[config.mk]
export PLATFORM = asap7
export DESIGN_NAME = mac_dot_product_unit
export DESIGN_NICKNAME = d
export VERILOG_FILES = /design/src/rtl/mac_dot_product_unit.sv
export SDC_FILE = /design/constraint.sdc
export NUM_CORES = 1
export LEC_CHECK = 0
export ABC_AREA = 1
export BUFFER_PORTS_ARGS = -buffer_cell BUFx3_ASAP7_75t_R
export CAP_MARGIN = 15
export CELL_PAD_IN_SITES_DETAIL_PLACEMENT = 1
export CELL_PAD_IN_SITES_GLOBAL_PLACEMENT = 1
export CORE_ASPECT_RATIO = 2
export CORE_MARGIN = 1
export CORE_UTILIZATION = 35
export CORNER = WC
export CTS_CLUSTER_DIAMETER = 8
export DETAILED_ROUTE_END_ITERATION = 12
export PLACE_DENSITY_LB_ADDON = 0.1
export SKIP_CTS_REPAIR_TIMING = 1
export SYNTH_ARGS = -nofsm -noshare
export SYNTH_HDL_FRONTEND = slang
export SYNTH_SLANG_ARGS = --single-unit
[constraint.sdc]
# times in ps, capacitances in fF
create_clock -name clk -period 1490 [get_ports clk]
set_input_delay 0 -clock clk [delete_from_list [all_inputs] [get_ports clk]]
set_output_delay 0 -clock clk [all_outputs]
set_load 2 [all_outputs]
[src/rtl/mac_dot_product_unit.sv]
// rtl/mac_dot_product_unit.sv - sequential multiply-accumulate dot product stage
module mac_dot_product_unit #(
   parameter int N_TERMS = 3,
   parameter int A_W     = 4,
   parameter int ACC_W   = 10
) (
   input  logic             clk,
   input  logic             clr,
   input  logic             flush,
   input  logic [A_W-1:0]   a_in,
   input  logic [A_W-1:0]   b_in,
   input  logic             in_valid,
   output logic             in_ready,
   output logic [ACC_W-1:0] result,
   output logic             ovf,
   output logic             out_valid,
   input  logic             out_ready,
   output logic             busy
);

   localparam logic [1:0] S_IDLE = 2'd0;
   localparam logic [1:0] S_ACC  = 2'd1;
   localparam logic [1:0] S_HOLD = 2'd2;

   // Beat counter compares against the vector length truncated to its own width.
   localparam logic [3:0] LAST_CNT = 4'(N_TERMS);

   logic [1:0]       state;
   logic [ACC_W-1:0] acc;
   logic [3:0]       cnt;
   logic             ovf_int;
   logic [2*A_W-1:0] prod;
   logic [ACC_W:0]   prod_ext;
   logic [ACC_W:0]   sum;
   logic             accept;

   // Operands are zero-extended so the product never truncates; sum carries in bit ACC_W.
   always_comb begin
      prod     = {{A_W{1'b0}}, a_in} * {{A_W{1'b0}}, b_in};
      prod_ext = {{(ACC_W + 1 - 2*A_W){1'b0}}, prod};
      sum      = {1'b0, acc} + prod_ext;
   end

   // No beat is taken while holding a result, during a flush, or while reset is held.
   assign in_ready = (state != S_HOLD) && !flush && !clr;
   assign accept   = in_valid && in_ready;
   assign busy     = (state != S_IDLE);

   // Vector sequencing: accumulate N_TERMS accepted products, then hold the result.
   always_ff @(posedge clk or posedge clr) begin
      if (clr) begin
         state     <= S_IDLE;
         acc       <= '0;
         cnt       <= '0;
         ovf_int   <= 1'b0;
         result    <= '0;
         ovf       <= 1'b0;
         out_valid <= 1'b0;
      end else if (flush) begin
         state     <= S_IDLE;
         acc       <= '0;
         cnt       <= '0;
         out_valid <= 1'b0;
      end else begin
         case (state)
            S_IDLE: begin
               if (accept) begin
                  acc     <= prod_ext[ACC_W-1:0];
                  cnt     <= 4'd1;
                  ovf_int <= 1'b0;
                  if (N_TERMS == 1) begin
                     result    <= prod_ext[ACC_W-1:0];
                     ovf       <= 1'b0;
                     out_valid <= 1'b1;
                     state     <= S_HOLD;
                  end else begin
                     state <= S_ACC;
                  end
               end
            end
            S_ACC: begin
               if (accept) begin
                  ovf_int <= ovf_int | sum[ACC_W];
                  if (cnt + 4'd1 == LAST_CNT) begin
                     result    <= sum[ACC_W-1:0];
                     ovf       <= ovf_int | sum[ACC_W];
                     out_valid <= 1'b1;
                     state     <= S_HOLD;
                  end else begin
                     acc <= sum[ACC_W-1:0];
                     cnt <= cnt + 4'd1;
                  end
               end
            end
            S_HOLD: begin
               if (out_ready) begin
                  out_valid <= 1'b0;
                  acc       <= '0;
                  cnt       <= '0;
                  state     <= S_IDLE;
               end
            end
            default: begin
               state     <= S_IDLE;
               acc       <= '0;
               cnt       <= '0;
               out_valid <= 1'b0;
            end
         endcase
      end
   end

endmodule
=== Yosys cells after proc, flatten, opt, wreduce, memory -nomap -nowiden ===
Cells that the tools add are included.

* Register bits: 29
* Input port bits: 13
* Output and inout bits: 14
* Logic and storage cells: 63

* $add $sub $neg: 2
* Multiply operators: 1
* Equality and inequality tests: 12
* Mux-type cells: 26
* Bitwise gates (word level): 2
* Reductions and logical operators: 13

{| class="wikitable"
|+ Operators by type and width
! kind !! number
|-
| $mux W10 || 5
|-
| $pmux W10 S3 || 1
|-
| $mux W4 || 5
|-
| $reduce_and A4 Y1 || 5
|-
| $ne A3 B3 Y1 const B || 5
|-
| $pmux W4 S3 || 1
|-
| $add A10 B8 Y11 || 1
|-
| $mux W2 || 5
|-
| $mul A4 B4 Y8 || 1
|-
| $ne A2 B2 Y1 const B || 4
|-
| $mux W1 || 6
|-
| $pmux W2 S3 || 1
|-
| $add A4 B1 Y4 const B || 1
|-
| $eq A4 B2 Y1 const B || 1
|-
| $reduce_bool A2 Y1 || 2
|-
| $logic_and A1 B1 Y1 || 3
|-
| $pmux W1 S3 || 1
|-
| $eq A2 B1 Y1 const B || 1
|-
| $eq A2 B2 Y1 const B || 1
|-
| $logic_not A1 Y1 || 2
|-
| $logic_not A2 Y1 || 1
|-
| $pmux W1 S2 || 1
|-
| $not A1 Y1 || 1
|-
| $or A1 B1 Y1 || 1
|}

=== Logic depth before layout (Yosys ltp) ===
Gate-level depths: netlist of run 1.

* Depth after elaboration: 7
* Mapped depth: 21
* Gate-level depth less buffers: 20

=== Worst setup path after synthesis of run 1 ===
Ideal clock, no wire load.

* Path type: input to register
* From: input port b_in[2]
* To: register acc[9]
* Library setup time: 39.1 ps
* Data arrival time: 805.1 ps
* Data required time: 1450.9 ps
* Setup slack: 645.9 ps
* Cell stages on the path: 17
* Path buffers: 0
* Path through: AND2x2 > INVx2 > FAx1 > INVx1 > NOR2x2 > NOR2x1 > FAx1 > NOR2x1 > AO21x1 > OA21x2 > AO21x1 > MAJx2 > FAx1 > NOR2x1 > XOR2x2 > OR3x1 > OAI21x1

* Word-level cells in the longest chain between the ends: 6

{| class="wikitable"
|+ RTL lines
! item !! RTL line !! text
|-
| from (decl) || 11 || <nowiki>input logic [A_W-1:0] b_in,</nowiki>
|-
| $mul A4 B4 Y8 || 39 || <nowiki>prod = {{A_W{1'b0}}, a_in} * {{A_W{1'b0}}, b_in};</nowiki>
|-
| $add A10 B8 Y11 || 41 || <nowiki>sum = {1'b0, acc} + prod_ext;</nowiki>
|-
| $mux W10 || 84 || <nowiki>if (cnt + 4'd1 == LAST_CNT) begin</nowiki>
|-
| $mux W10 || 82 || <nowiki>if (accept) begin</nowiki>
|-
| $pmux W10 S3 || 65 || <nowiki>case (state)</nowiki>
|-
| $mux W10 || 59 || <nowiki>end else if (flush) begin</nowiki>
|-
| to (signal assigned) || 68 || <nowiki>acc <= prod_ext[ACC_W-1:0];</nowiki>
|-
| to (signal assigned) || 90 || <nowiki>acc <= sum[ACC_W-1:0];</nowiki>
|-
| to (decl) || 29 || <nowiki>logic [ACC_W-1:0] acc;</nowiki>
|}

Every way passes these cells. The select of a mux whose other input is x is not followed.
A chain may end at the register's enable or synchronous reset.

=== Final worst setup path of run 1 ===
* From: input port a_in[2]
* To: register ovf_int

* Word-level cells in the longest chain between the ends: 5

{| class="wikitable"
|+ RTL lines
! item !! RTL line !! text
|-
| from (decl) || 10 || <nowiki>input logic [A_W-1:0] a_in,</nowiki>
|-
| $mul A4 B4 Y8 || 39 ||
|-
| $add A10 B8 Y11 || 41 ||
|-
| $or A1 B1 Y1 || 83 || <nowiki>ovf_int <= ovf_int | sum[ACC_W];</nowiki>
|-
| $mux W1 || 82 ||
|-
| $pmux W1 S2 || 65 ||
|-
| to (signal assigned) || 83 ||
|-
| to (decl) || 31 || <nowiki>logic ovf_int;</nowiki>
|}

Every way passes these cells. The select of a mux whose other input is x is not followed.

==> metrics, run 1 <==
Clock Pin Slew Worst Setup and Hold Paths=31 ps; DRT antenna net count=0; Power per Cell Area=1260 nW/um2; top_reg_cell synth=DFFASRHQNx1; global-route wire length before repair=1260 um; Post-Syn Instances=296; post-DP HPWL=661 um; vias in the first global route=2,634; Slew @ Worst Pin=approximately 200 ps; fmax=1130 MHz; library cells used by synthesis=31; Port Buffers=26; CTS Root Cell=BUFx4; DR WL/cell=1.65 um; CP Max Fanout=6; WP data arrival=957 ps; max_slew headroom=0.376; Compound-Gate Fraction of Synth Area=0.232; Iter 0 DRT Violations=42; CTS sink count=29; Worst VDD drop=0.403 mV; drt total wl=771 um; Startpoint Class=input port; FF-to-FF End=ovf_int$_DFFE_PP0P_; RSZ-0062 raised after global routing=no; Mapped Area=35.7 um2; xor/xnor share of the synthesized area=0.0453; diode count=0; nets=between 300 and 400; Synth async-reset ratio=1.00; Layout area overhead=21.9%; Fin. Hold Viols=26; Avg Vias per Cell=between 5 and 6; simple-gate share of the synthesized area=0.267; crit path time final=884 ps; layout cell share with drive strength beyond 1=0.279; adder-cell area share of the yosys netlist=0.0494; Placed Area=41.9 um2; post-layout instance count excluding filler cells=466; largest family of logic cells by synthesized area=simple AND/OR/NAND/NOR gates; Fill cells=roughly 680; period utilisation layout=0.593; detailed-router iteration count before antenna repair=2; failing checks=hold timing; num ports=27; final setup fails=0; MaxCap Viol Count=0; critical path class=input port to flip-flop; Die Span Y=16.3 um; cts bufs inserted=5; Core Box Area=99.3 um2; worst skew pair latency=78 ps; GRT overflow=0; #FFs+latches synth=29; TritonCTS clock tree=done; placer congestion estimate=0.527; worst hold slack=-5.57 ps; P_leak=437 nW; DRC errors left=0; maximum clock path buffer count=2; Max H-tree Level=2; # placed instances=449; Mapped Avg Cell Area=0.121 um2; setup tns final=0 ps; FF-to-FF Start=acc[0]$_DFFE_PP0P_; status=complete, but fails checks; post-route cell area=between 40 and 50 um2; Die W=~9.1 um; Clock Skew=around 4.2 ps; Critical Path RT=1563 ps; Initial Util=0.360; CP Capture Type=flip-flop; Slew Viols, Final=0; yosys warns=1; R2R depth=15; die area=149 um2; GRT Total Usage=0.0672; Core Rows=52; reg-to-reg setup timing slack=between 800 and 900 ps; Seq/Total Area, Yosys=0.308; Hold Crit Class=input port to async pin; pin count of the biggest net entering global routing=30; via count=2,512
[synth_stat cells (4+ instances only)]
master	n	area, um2
INVx1	60	2.62
DFFASRHQNx1	29	11.0
NOR2x1	29	2.54
NAND2x1	21	1.84
AO21x1	19	1.66
AND2x2	17	1.49
OAI21x1	17	1.98
AOI21x1	15	1.75
AND3x1	13	1.14
OA21x2	9	0.919
FAx1	8	1.63
XOR2x2	7	1.12
AO22x1	6	0.787
NAND2x2	6	0.875
AO32x1	5	0.583
BUFx2	5	0.365
INVx2	5	0.292
NOR2x2	4	0.583
OR3x1	4	0.350
[sequential cells by signal (all words and copies together) (netlist names)]
| register | flops |
|---|---|
| out_valid | 1 |
| acc | 10 |
| ovf_int | 1 |
| state | 2 |
| result | 10 |
| cnt | 4 |
| ovf | 1 |
[per-layer routing]
metal / vias to the layer above / wire (um) / global-route usage
M7: - / 0 / 0
M6: 0 / 0 / 0
M5: 0 / 28 / 0.0266
M4: 18 / 21 / 0.00996
M3: 59 / 490 / 0.177
M2: 1421 / 231 / 0.105
M1: 1014 / - / -
[metrics by stage]
step / setup WS (ps) / power (W) / utilization
CTS: 604 / 0.0000555 / 0.432
floorplan: 646 / 0.0000351 / -
finish: 606 / 0.0000550 / 0.438
global route: 556 / 0.0000575 / 0.438
global placement: 527 / 0.0000391 / 0.422
detailed placement: 517 / 0.0000392 / 0.422
[worst max-delay path, stage by stage]
cell and delay [ps]:
BUFx3 30, AND2x2 36, INVx2 16, FAx1 169, INVx1 69, NOR2x2 52, NOR2x1 33, FAx1 109
NOR2x1 50, AO21x1 41, OA21x2 42, AO21x1 33, MAJx2 42, FAx1 48, NOR2x1 39, INVx1 19
OA21x2 33, INVx1 18, AO32x1 48, BUFx2 29
[layout by cell type, fill, tap and decap left out, types with 2 or more instances in the layout]
cell         netlist  routed
AO32x1             5       5
INVx2              5       6
BUFx10             0       2
TIEHIx1            1      29
AO21x1            19      19
XNOR2x2            2       2
INVx1             60      59
AO22x1             6       6
OA21x2             9       9
AOI211x1           2       2
DFFASRHQNx1       29      29
NOR2x2             4       4
OR2x2              2       2
BUFx3              2      26
BUFx2              5      11
NAND2x1           21      21
NAND2x2            6       6
NOR2x1            29      29
FAx1               8       8
BUFx4              0       5
XOR2x2             7       7
NAND3x1            2       2
AND3x1            13      13
AOI21x1           15      15
AND2x2            17      17
OR3x1              4       4
OAI21x1           17      17
[how the worst max path moves through the flow]
| stage | cells past startpoint | from | end | slack (ps) |
|---|---|---|---|---|
| floorplan | 17 | b_in[2] | acc[9]$_DFFE_PP0P_ | 646 |
| global placement | 18 | a_in[2] | acc[9]$_DFFE_PP0P_ | 527 |
| detailed placement | 18 | a_in[2] | acc[9]$_DFFE_PP0P_ | 517 |
| CTS | 18 | a_in[2] | acc[9]$_DFFE_PP0P_ | 604 |
| global route | 20 | a_in[2] | ovf_int$_DFFE_PP0P_ | 556 |
| finish | 20 | a_in[2] | ovf_int$_DFFE_PP0P_ | 606 |
[kinds of logic (layout without fill, tap and decap cells)]
group / Yosys count / in the layout
simple gates: 100 / 100
compound gates: 75 / 75
buf+inv: 72 / 110
flops: 29 / 29
xor+xnor: 10 / 10
fa+ha+maj: 9 / 9
other cells: 1 / 29
[where the power goes]
| group | leakage (nW) | switching [W] | internal (W) |
|---|---|---|---|
| clock network | 18.2 | 0.00000685 | 0.00000938 |
| registers | 65.7 | 0.00000111 | 0.0000145 |
| logic | 354 | 0.0000134 | 0.00000944 |
| total | 437 | 0.0000213 | 0.0000333 |
[cell type report]
type                            count  area [um2]  share of cell area
Tap cell                          104        3.03              0.0697
Multi-Input combinational cell    194        21.2               0.488
Tie cell                           29        1.27              0.0291
Sequential cell                    29        11.0               0.253
Clock inverter                      1      0.0875             0.00201
Clock buffer                        7       0.919              0.0211
Timing Repair Buffer               37        3.08              0.0707
Inverter                           65        2.93              0.0673
Note: power is estimated with default switching activity, not from simulation.
==> run 2, diff against run 1 <==
- ABC_AREA: 1 -> 0
- clock period: 1490 -> 779 ps (I/O delays scaled with it)
==> run 2 against run 1 <==
  * The run now ends clean
  * Flip-flop and latch count stayed put
  * First-iteration DRC count down 38%
  * Sequential share of layout area up 0.57 points
  * Global-route usage grew 0.26 points
  * Worst hold slack better by 8.0 ps
  * Combinational power grew 110%
  * Synthesized cell count is 10% lower
  * Die area decreased by 3.8%
  * Final area decreased by 2.2%
  * Critical path depth down 2
  * Clock power rose by 54%
  * Cell count fell by 4.3%
  * Critical endpoint is now acc[7]$_DFFE_PP0P_
  * Highest routed layer unchanged
==> metrics, run 2 <==
commonest non-fill, non-tap cell in the layout=INVx1 (unchanged); critical path class=input port to flip-flop (unchanged); most frequent cell after synthesis=INVx1 (unchanged); MaxCap Viol Count=0 (unchanged); Top Registers=acc (10), result (10), cnt (4) (unchanged); Max H-tree Level=2 (unchanged); Power per Cell Area=2440 nW/um2 (was 1260 nW/um2); synth cell count leaders=INVx1, DFFASRHQNx1, AO21x1 (was INVx1, DFFASRHQNx1, NOR2x1); Startpoint Class=input port (unchanged); Iter 0 DRT Violations=26 (was 42); vias in the first global route=2,523 (was 2,634); Mapped Avg Cell Area=0.128 um2 (was 0.121 um2); DR WL/cell=1.68 um (was 1.65 um); Critical Path RT=828 ps (was 1563 ps); P_leak=457 nW (was 437 nW); Core Rows=51 (was 52); M4 routed WL=27 um (was 21 um); Core Box Area=95.2 um2 (was 99.3 um2); GRT overflow=0 (unchanged); fmax=~1400 MHz; FF-to-FF End=acc[7]$_DFFE_PP0P_ (was ovf_int$_DFFE_PP0P_); Worst Hold End=ovf_int$_DFFE_PP0P_; yosys warns=1 (unchanged); CP Capture Type=flip-flop (unchanged); final setup fails=0 (unchanged); TritonCTS clock tree=done (unchanged); DRC errors left=0 (unchanged); worst hold path stage count=5; Die Span Y=16.0 um (was 16.3 um); DRT antenna net count=0 (unchanged); biggest area consumer among synthesized cells=DFFASRHQNx1 (unchanged); routed wl M3=469 um (was 490 um); maximum clock path buffer count=2 (unchanged); M2 wire length=231 um (unchanged); status=finished clean (was complete, but fails checks); Initial Util=0.358 (was 0.360); #FFs+latches synth=29 (unchanged); placer congestion estimate=0.530 (was 0.527); pin count of the biggest net entering global routing=31 (was 30); Fin. Hold Viols=0 (was 26); Seq/Total Area, Yosys=0.323 (was 0.308); WP data arrival=788 ps (was 957 ps); nets=365 (was 382); Worst VDD drop=0.524 mV (was 0.403 mV); post-DP HPWL=622 um (was 661 um); Slew Viols, Final=0 (unchanged); CTS Root Cell=BUFx4 (unchanged); reg-to-reg setup timing slack=70 ps (was 830 ps); Layout area overhead=24.9% (was 21.9%); Mapped Area=34.1 um2 (was 35.7 um2); Clock Pin Slew Worst Setup and Hold Paths=29 ps (was 31 ps); CP Max Fanout=2 (was 6); worst skew pair latency=77 ps (was 78 ps); hold_sp=in_valid; top_reg_cell synth=DFFASRHQNx1 (unchanged); FF-to-FF Start=acc[0]$_DFFE_PP0P_ (unchanged); Post-Syn Instances=266 (was 296); Synth async-reset ratio=1.00 (unchanged); R2R depth=15 (unchanged); max_slew headroom=0.361 (was 0.376); synth top area cells=DFFASRHQNx1, XNOR2x2, AO21x1 (was DFFASRHQNx1, INVx1, NOR2x1); CTS sink count=29 (unchanged); global-route wire length before repair=1220 um (was 1260 um); detailed-router iteration count before antenna repair=3 (was 2); Synth top area share=0.323 (was 0.308); Port Buffers=26 (unchanged); Die W=8.98 um (was 9.14 um); fin util=0.447 (was 0.438); crit path time final=approximately 740 ps; cts bufs inserted=5 (unchanged); post-route cell area=42.6 um2 (was 43.5 um2); num ports=27 (unchanged); commonest cells after routing, fill and taps aside=INVx1, BUFx2, DFFASRHQNx1, TIEHIx1, BUFx3 (was INVx1, NOR2x1, DFFASRHQNx1, TIEHIx1, BUFx3); via count=2,429 (was 2,512); Clock Skew=4.24 ps (was 4.23 ps); period utilisation layout=0.949; Avg Vias per Cell=5.45 (was 5.39); Placed Area=41.5 um2 (was 41.9 um2); setup tns final=0 ps (unchanged); Fill cells=683 (was 675); drt total wl=751 um (was 771 um); Hold Crit Class=input port to flip-flop (was input port to async pin); RSZ-0062 raised after global routing=no (unchanged); die area=143 um2 (was 149 um2); library cells used by synthesis=31 (unchanged); Slew @ Worst Pin=204 ps (was 200 ps); diode count=0 (unchanged); GRT Total Usage=0.0698 (was 0.0672); layout cell share with drive strength beyond 1=0.407 (was 0.279)
## run 2: cell types whose count changed after synthesis, sizes merged, moves of 5 or more
cell	delta
INV	-25
NOR2	-24
XNOR2	+16
AOI21	-11
BUF	+9
MAJ	+8
NAND2	-7
OA21	+7
OA211	+7
XOR2	-7
OAI21	-5
## run 2: how the worst max path moves through the flow
stage / slack (ps) / to / start
after floorplan: -125 / ovf_int$_DFFE_PP0P_ / b_in[2]
after global placement: -46 / ovf_int$_DFFE_PP0P_ / a_in[1]
after detailed placement: -48 / ovf_int$_DFFE_PP0P_ / a_in[1]
after CTS: 34 / acc[7]$_DFFE_PP0P_ / a_in[1]
after global routing: 4 / acc[7]$_DFFE_PP0P_ / b_in[2]
final: 40 / acc[7]$_DFFE_PP0P_ / a_in[1]
## run 2: cell families (layout without fill, tap and decap cells)
group                    after synthesis  count (layout)  share of synthesized area
AND/OR/NAND/NOR                       74              74                      0.196
flip-flops                            29              29                      0.323
other                                  1              29                    0.00128
XOR/XNOR                              19              19                     0.0916
adder cells (fa/ha/maj)               17              17                     0.0826
buffers and inverters                 56             106                     0.0903
AO/OA/AOI/OAI                         70              70                      0.216
## run 2: metrics by stage
stage,total power (W),cells,setup slack [ps],hold slack (ps)
floorplan,0.0000704,294,-125,-11.1
global placement,0.0000789,434,-46.2,23.1
detailed placement,0.0000794,434,-47.8,22.3
CTS,0.000105,441,33.7,-65.9
global route,0.000109,446,3.79,3.02
finish,0.000104,446,40.0,2.41
## run 2: area by class of cell
cell class,count,area (um2),area share
sequential,29,11.0,0.258
tap,102,2.97,0.0699
tie,29,1.27,0.0298
timing repair buffer,59,4.71,0.111
clock buffer,7,0.758,0.0178
multi-input combinational,180,20.1,0.472
inverter,40,1.79,0.0421
## run 2: critical path, cell delays in order
cell     delay (ps)
BUFx3            23
AND2x4           29
XNOR2x2          44
XNOR2x2          56
FAx1             54
INVx1            26
FAx1             42
INVx1            38
FAx1            106
MAJx2            61
MAJx2            42
MAJx2            47
INVx2            15
FAx1             83
INVx1            23
OA211x2          42
OA21x2           33
AO21x1           23
## run 2: power breakdown
group | total, W | switching, W | internal, W
Combinational | 0.0000498 | 0.0000236 | 0.0000258
Clock | 0.0000250 | 0.0000116 | 0.0000134
Sequential | 0.0000290 | 0.00000283 | 0.0000261
## run 2: metal layers
layer  part of all wire  vias to the layer above  track usage
M3                 0.62                       58        0.181
M4                0.036                       16       0.0115
M2                 0.31                     1392        0.114
M7                    0                        -            0
M5                0.031                        0       0.0243
M1                    -                      963            -
M6                    0                        0            0
==> run 3, diff against run 2 <==
- GPL_TIMING_DRIVEN: not set -> 0
==> run 3 against run 2 <==
  * Combinational power grew 3%
  * Total power grew 6.7%
  * Sequential share of layout area shrank 0.50 points
  * Sequential power shrank 2%
  * Global-route usage shrank 0.21 points
==> metrics, run 3 (synthesis results as in run 2) <==
Layout area overhead=27.4% (was 24.9%); final setup fails=0 (unchanged); WP buf/inv=6 (was 5); Port Buffers=22 (was 26); Crit path largest cell delay=92 ps (was 106 ps); P_leak=481 nW (was 457 nW); crit-path most repeated cell=FAx1 (unchanged); nets=365 (unchanged); fin util=0.456 (was 0.447); GRT Total Usage=0.0677 (was 0.0698); DR WL/cell=1.66 um (was 1.68 um); post-route cell area=43.4 um2 (was 42.6 um2); Worst path slowest cell=FAx1 (unchanged); via count=2,424 (was 2,429); hold_sp=in_valid (unchanged); CTS Root Cell=BUFx4 (unchanged); FF/Latch Area=11.0 um2 (unchanged); Worst Hold End=ovf_int$_DFFE_PP0P_ (unchanged); DRT antenna net count=0 (unchanged); fmax=1310 MHz (was 1350 MHz); max_slew headroom=0.570 (was 0.361); Avg Vias per Cell=5.42 (was 5.45); FF-to-FF End=ovf_int$_DFFE_PP0P_ (was acc[7]$_DFFE_PP0P_); placer congestion estimate=0.532 (was 0.530); DRC errors left=0 (unchanged); Placed Area=40.9 um2 (was 41.5 um2); Slew @ Worst Pin=138 ps (was 204 ps); MaxCap Viol Count=0 (unchanged); period utilisation layout=0.977 (was 0.949); Power per Cell Area=2550 nW/um2 (was 2440 nW/um2); Slew Viols, Final=0 (unchanged); Iter 0 DRT Violations=24 (was 26); num ports=27 (unchanged); TritonCTS clock tree=done (unchanged); FF-to-FF Start=acc[0]$_DFFE_PP0P_ (unchanged); Clock Pin Slew Worst Setup and Hold Paths=31 ps (was 29 ps); R2R depth=15 (unchanged); Die W=8.98 um (unchanged); Initial Util=0.358 (unchanged); vias in the first global route=2,457 (was 2,523); critical path, cell by cell=BUFx4f -> AND2x4 -> XNOR2x2 -> XNOR2x2 -> FAx1 -> INVx1 -> FAx1 -> INVx1 -> FAx1 -> BUFx3 -> MAJx2 -> MAJx2 -> MAJx2 -> INVx2 -> FAx1 -> OR3x1 -> OR5x1 -> AO21x1 -> INVx1 (was BUFx3 -> AND2x4 -> XNOR2x2 -> XNOR2x2 -> FAx1 -> INVx1 -> FAx1 -> INVx1 -> FAx1 -> MAJx2 -> MAJx2 -> MAJx2 -> INVx2 -> FAx1 -> INVx1 -> OA211x2 -> OA21x2 -> AO21x1); WP data arrival=812 ps (was 788 ps); drt total wl=743 um (was 751 um); Fill cells=651 (was 683); commonest cells after routing, fill and taps aside=INVx1, DFFASRHQNx1, TIEHIx1 (was INVx1, BUFx2, DFFASRHQNx1, TIEHIx1, BUFx3); Largest delay share family, worst path=adder cells (unchanged); reg-to-reg setup timing slack=76 ps (was 70 ps); maximum clock path buffer count=2 (unchanged); GRT overflow=0 (unchanged); die area=143 um2 (unchanged); Hold Crit Class=input port to flip-flop (unchanged); CTS sink count=29 (unchanged); area of the multi-input gates=20.1 um2 (unchanged); worst hold path stage count=5 (unchanged); layout cell share with drive strength beyond 1=0.409 (was 0.407); crit path time final=761 ps (was 739 ps); Worst VDD drop=0.729 mV (was 0.524 mV); CP Capture Type=flip-flop (unchanged); cts bufs inserted=5 (unchanged); pin count of the biggest net entering global routing=17 (was 31); Core Box Area=95.2 um2 (unchanged); Core Rows=51 (unchanged); Die Span Y=16.0 um (unchanged); # placed instances=419 (was 434); status=finished clean (unchanged); worst skew pair latency=79 ps (was 77 ps); Startpoint Class=input port (unchanged); worst hold slack=0.402 ps (was 2.41 ps); Fin. Hold Viols=0 (unchanged); commonest non-fill, non-tap cell in the layout=INVx1 (unchanged); CP Max Fanout=5 (was 2); Clock Skew=5.07 ps (was 4.24 ps); global-route wire length before repair=1190 um (was 1220 um); Critical Path RT=830 ps (was 828 ps); detailed-router iteration count before antenna repair=3 (unchanged); post-layout instance count excluding filler cells=447 (was 446); diode count=0 (unchanged); post-DP HPWL=602 um (was 622 um); critical path class=input port to flip-flop (unchanged); Top Registers=acc (10), result (10), cnt (4) (unchanged); Max H-tree Level=2 (unchanged)
## run 3: cell count changes in the layout (fill, tap and decap cells not counted)
cell / before / now
BUFx2: 32 / 28
BUFx8: 1 / 0
BUFx5: 0 / 1
BUFx10: 0 / 3
BUFx12f: 0 / 2
BUFx4f: 0 / 2
BUFx3: 28 / 26
## run 3: layout make-up
type | count | share of cell area
Buffer | 16 | 0.0373
Multi-Input combinational cell | 180 | 0.462
Sequential cell | 29 | 0.253
Inverter | 40 | 0.0413
Timing Repair Buffer | 43 | 0.0853
Clock buffer | 8 | 0.0228
Tie cell | 29 | 0.0292
Tap cell | 102 | 0.0685
## run 3: metal layers
metal,up-vias,wire length (um),track usage
M1,966,-,-
M2,1387,242,0.116
M3,54,457,0.169
M4,17,24,0.0133
M5,0,19,0.0243
M6,0,0,0
M7,-,0,0
## run 3: worst reg2reg max path, stage delays in order, from the launching register on
cell and delay [ps]:
DFFASRHQNx1 106, INVx1 25, AND2x2 36, FAx1 24
INVx1 25, FAx1 49, MAJx2 58, MAJx2 46
MAJx2 42, MAJx2 44, INVx2 14, FAx1 34
OR3x1 57, OR5x1 72, AO21x1 34, INVx1 13
## run 3: stage by stage
step | TNS, ps | setup slack [ps] | total power, W
after floorplan | -540 | -125 | 0.0000704
after global placement | -1262 | -208 | 0.0000766
after detailed placement | -1349 | -216 | 0.0000772
after CTS | -583 | -129 | 0.000108
after global routing | -4.31 | -4.31 | 0.000115
final | 0 | 17.6 | 0.000111
## run 3: worst max-delay path by stage
stage / slack, ps / from / to / cells after the start
floorplan: -125 / b_in[2] / ovf_int$_DFFE_PP0P_ / 18
global placement: -208 / a_in[1] / ovf_int$_DFFE_PP0P_ / 18
detailed placement: -216 / a_in[1] / ovf_int$_DFFE_PP0P_ / 18
CTS: -129 / a_in[1] / ovf_int$_DFFE_PP0P_ / 18
global route: -4 / a_in[1] / ovf_int$_DFFE_PP0P_ / 19
finish: 18 / a_in[1] / ovf_int$_DFFE_PP0P_ / 19
## run 3: where the power goes
part	switching, W	total (W)	internal, W	leakage [nW]
logic	0.0000242	0.0000514	0.0000268	404
registers	0.00000223	0.0000283	0.0000260	59.0
clock network	0.0000125	0.0000309	0.0000184	17.7
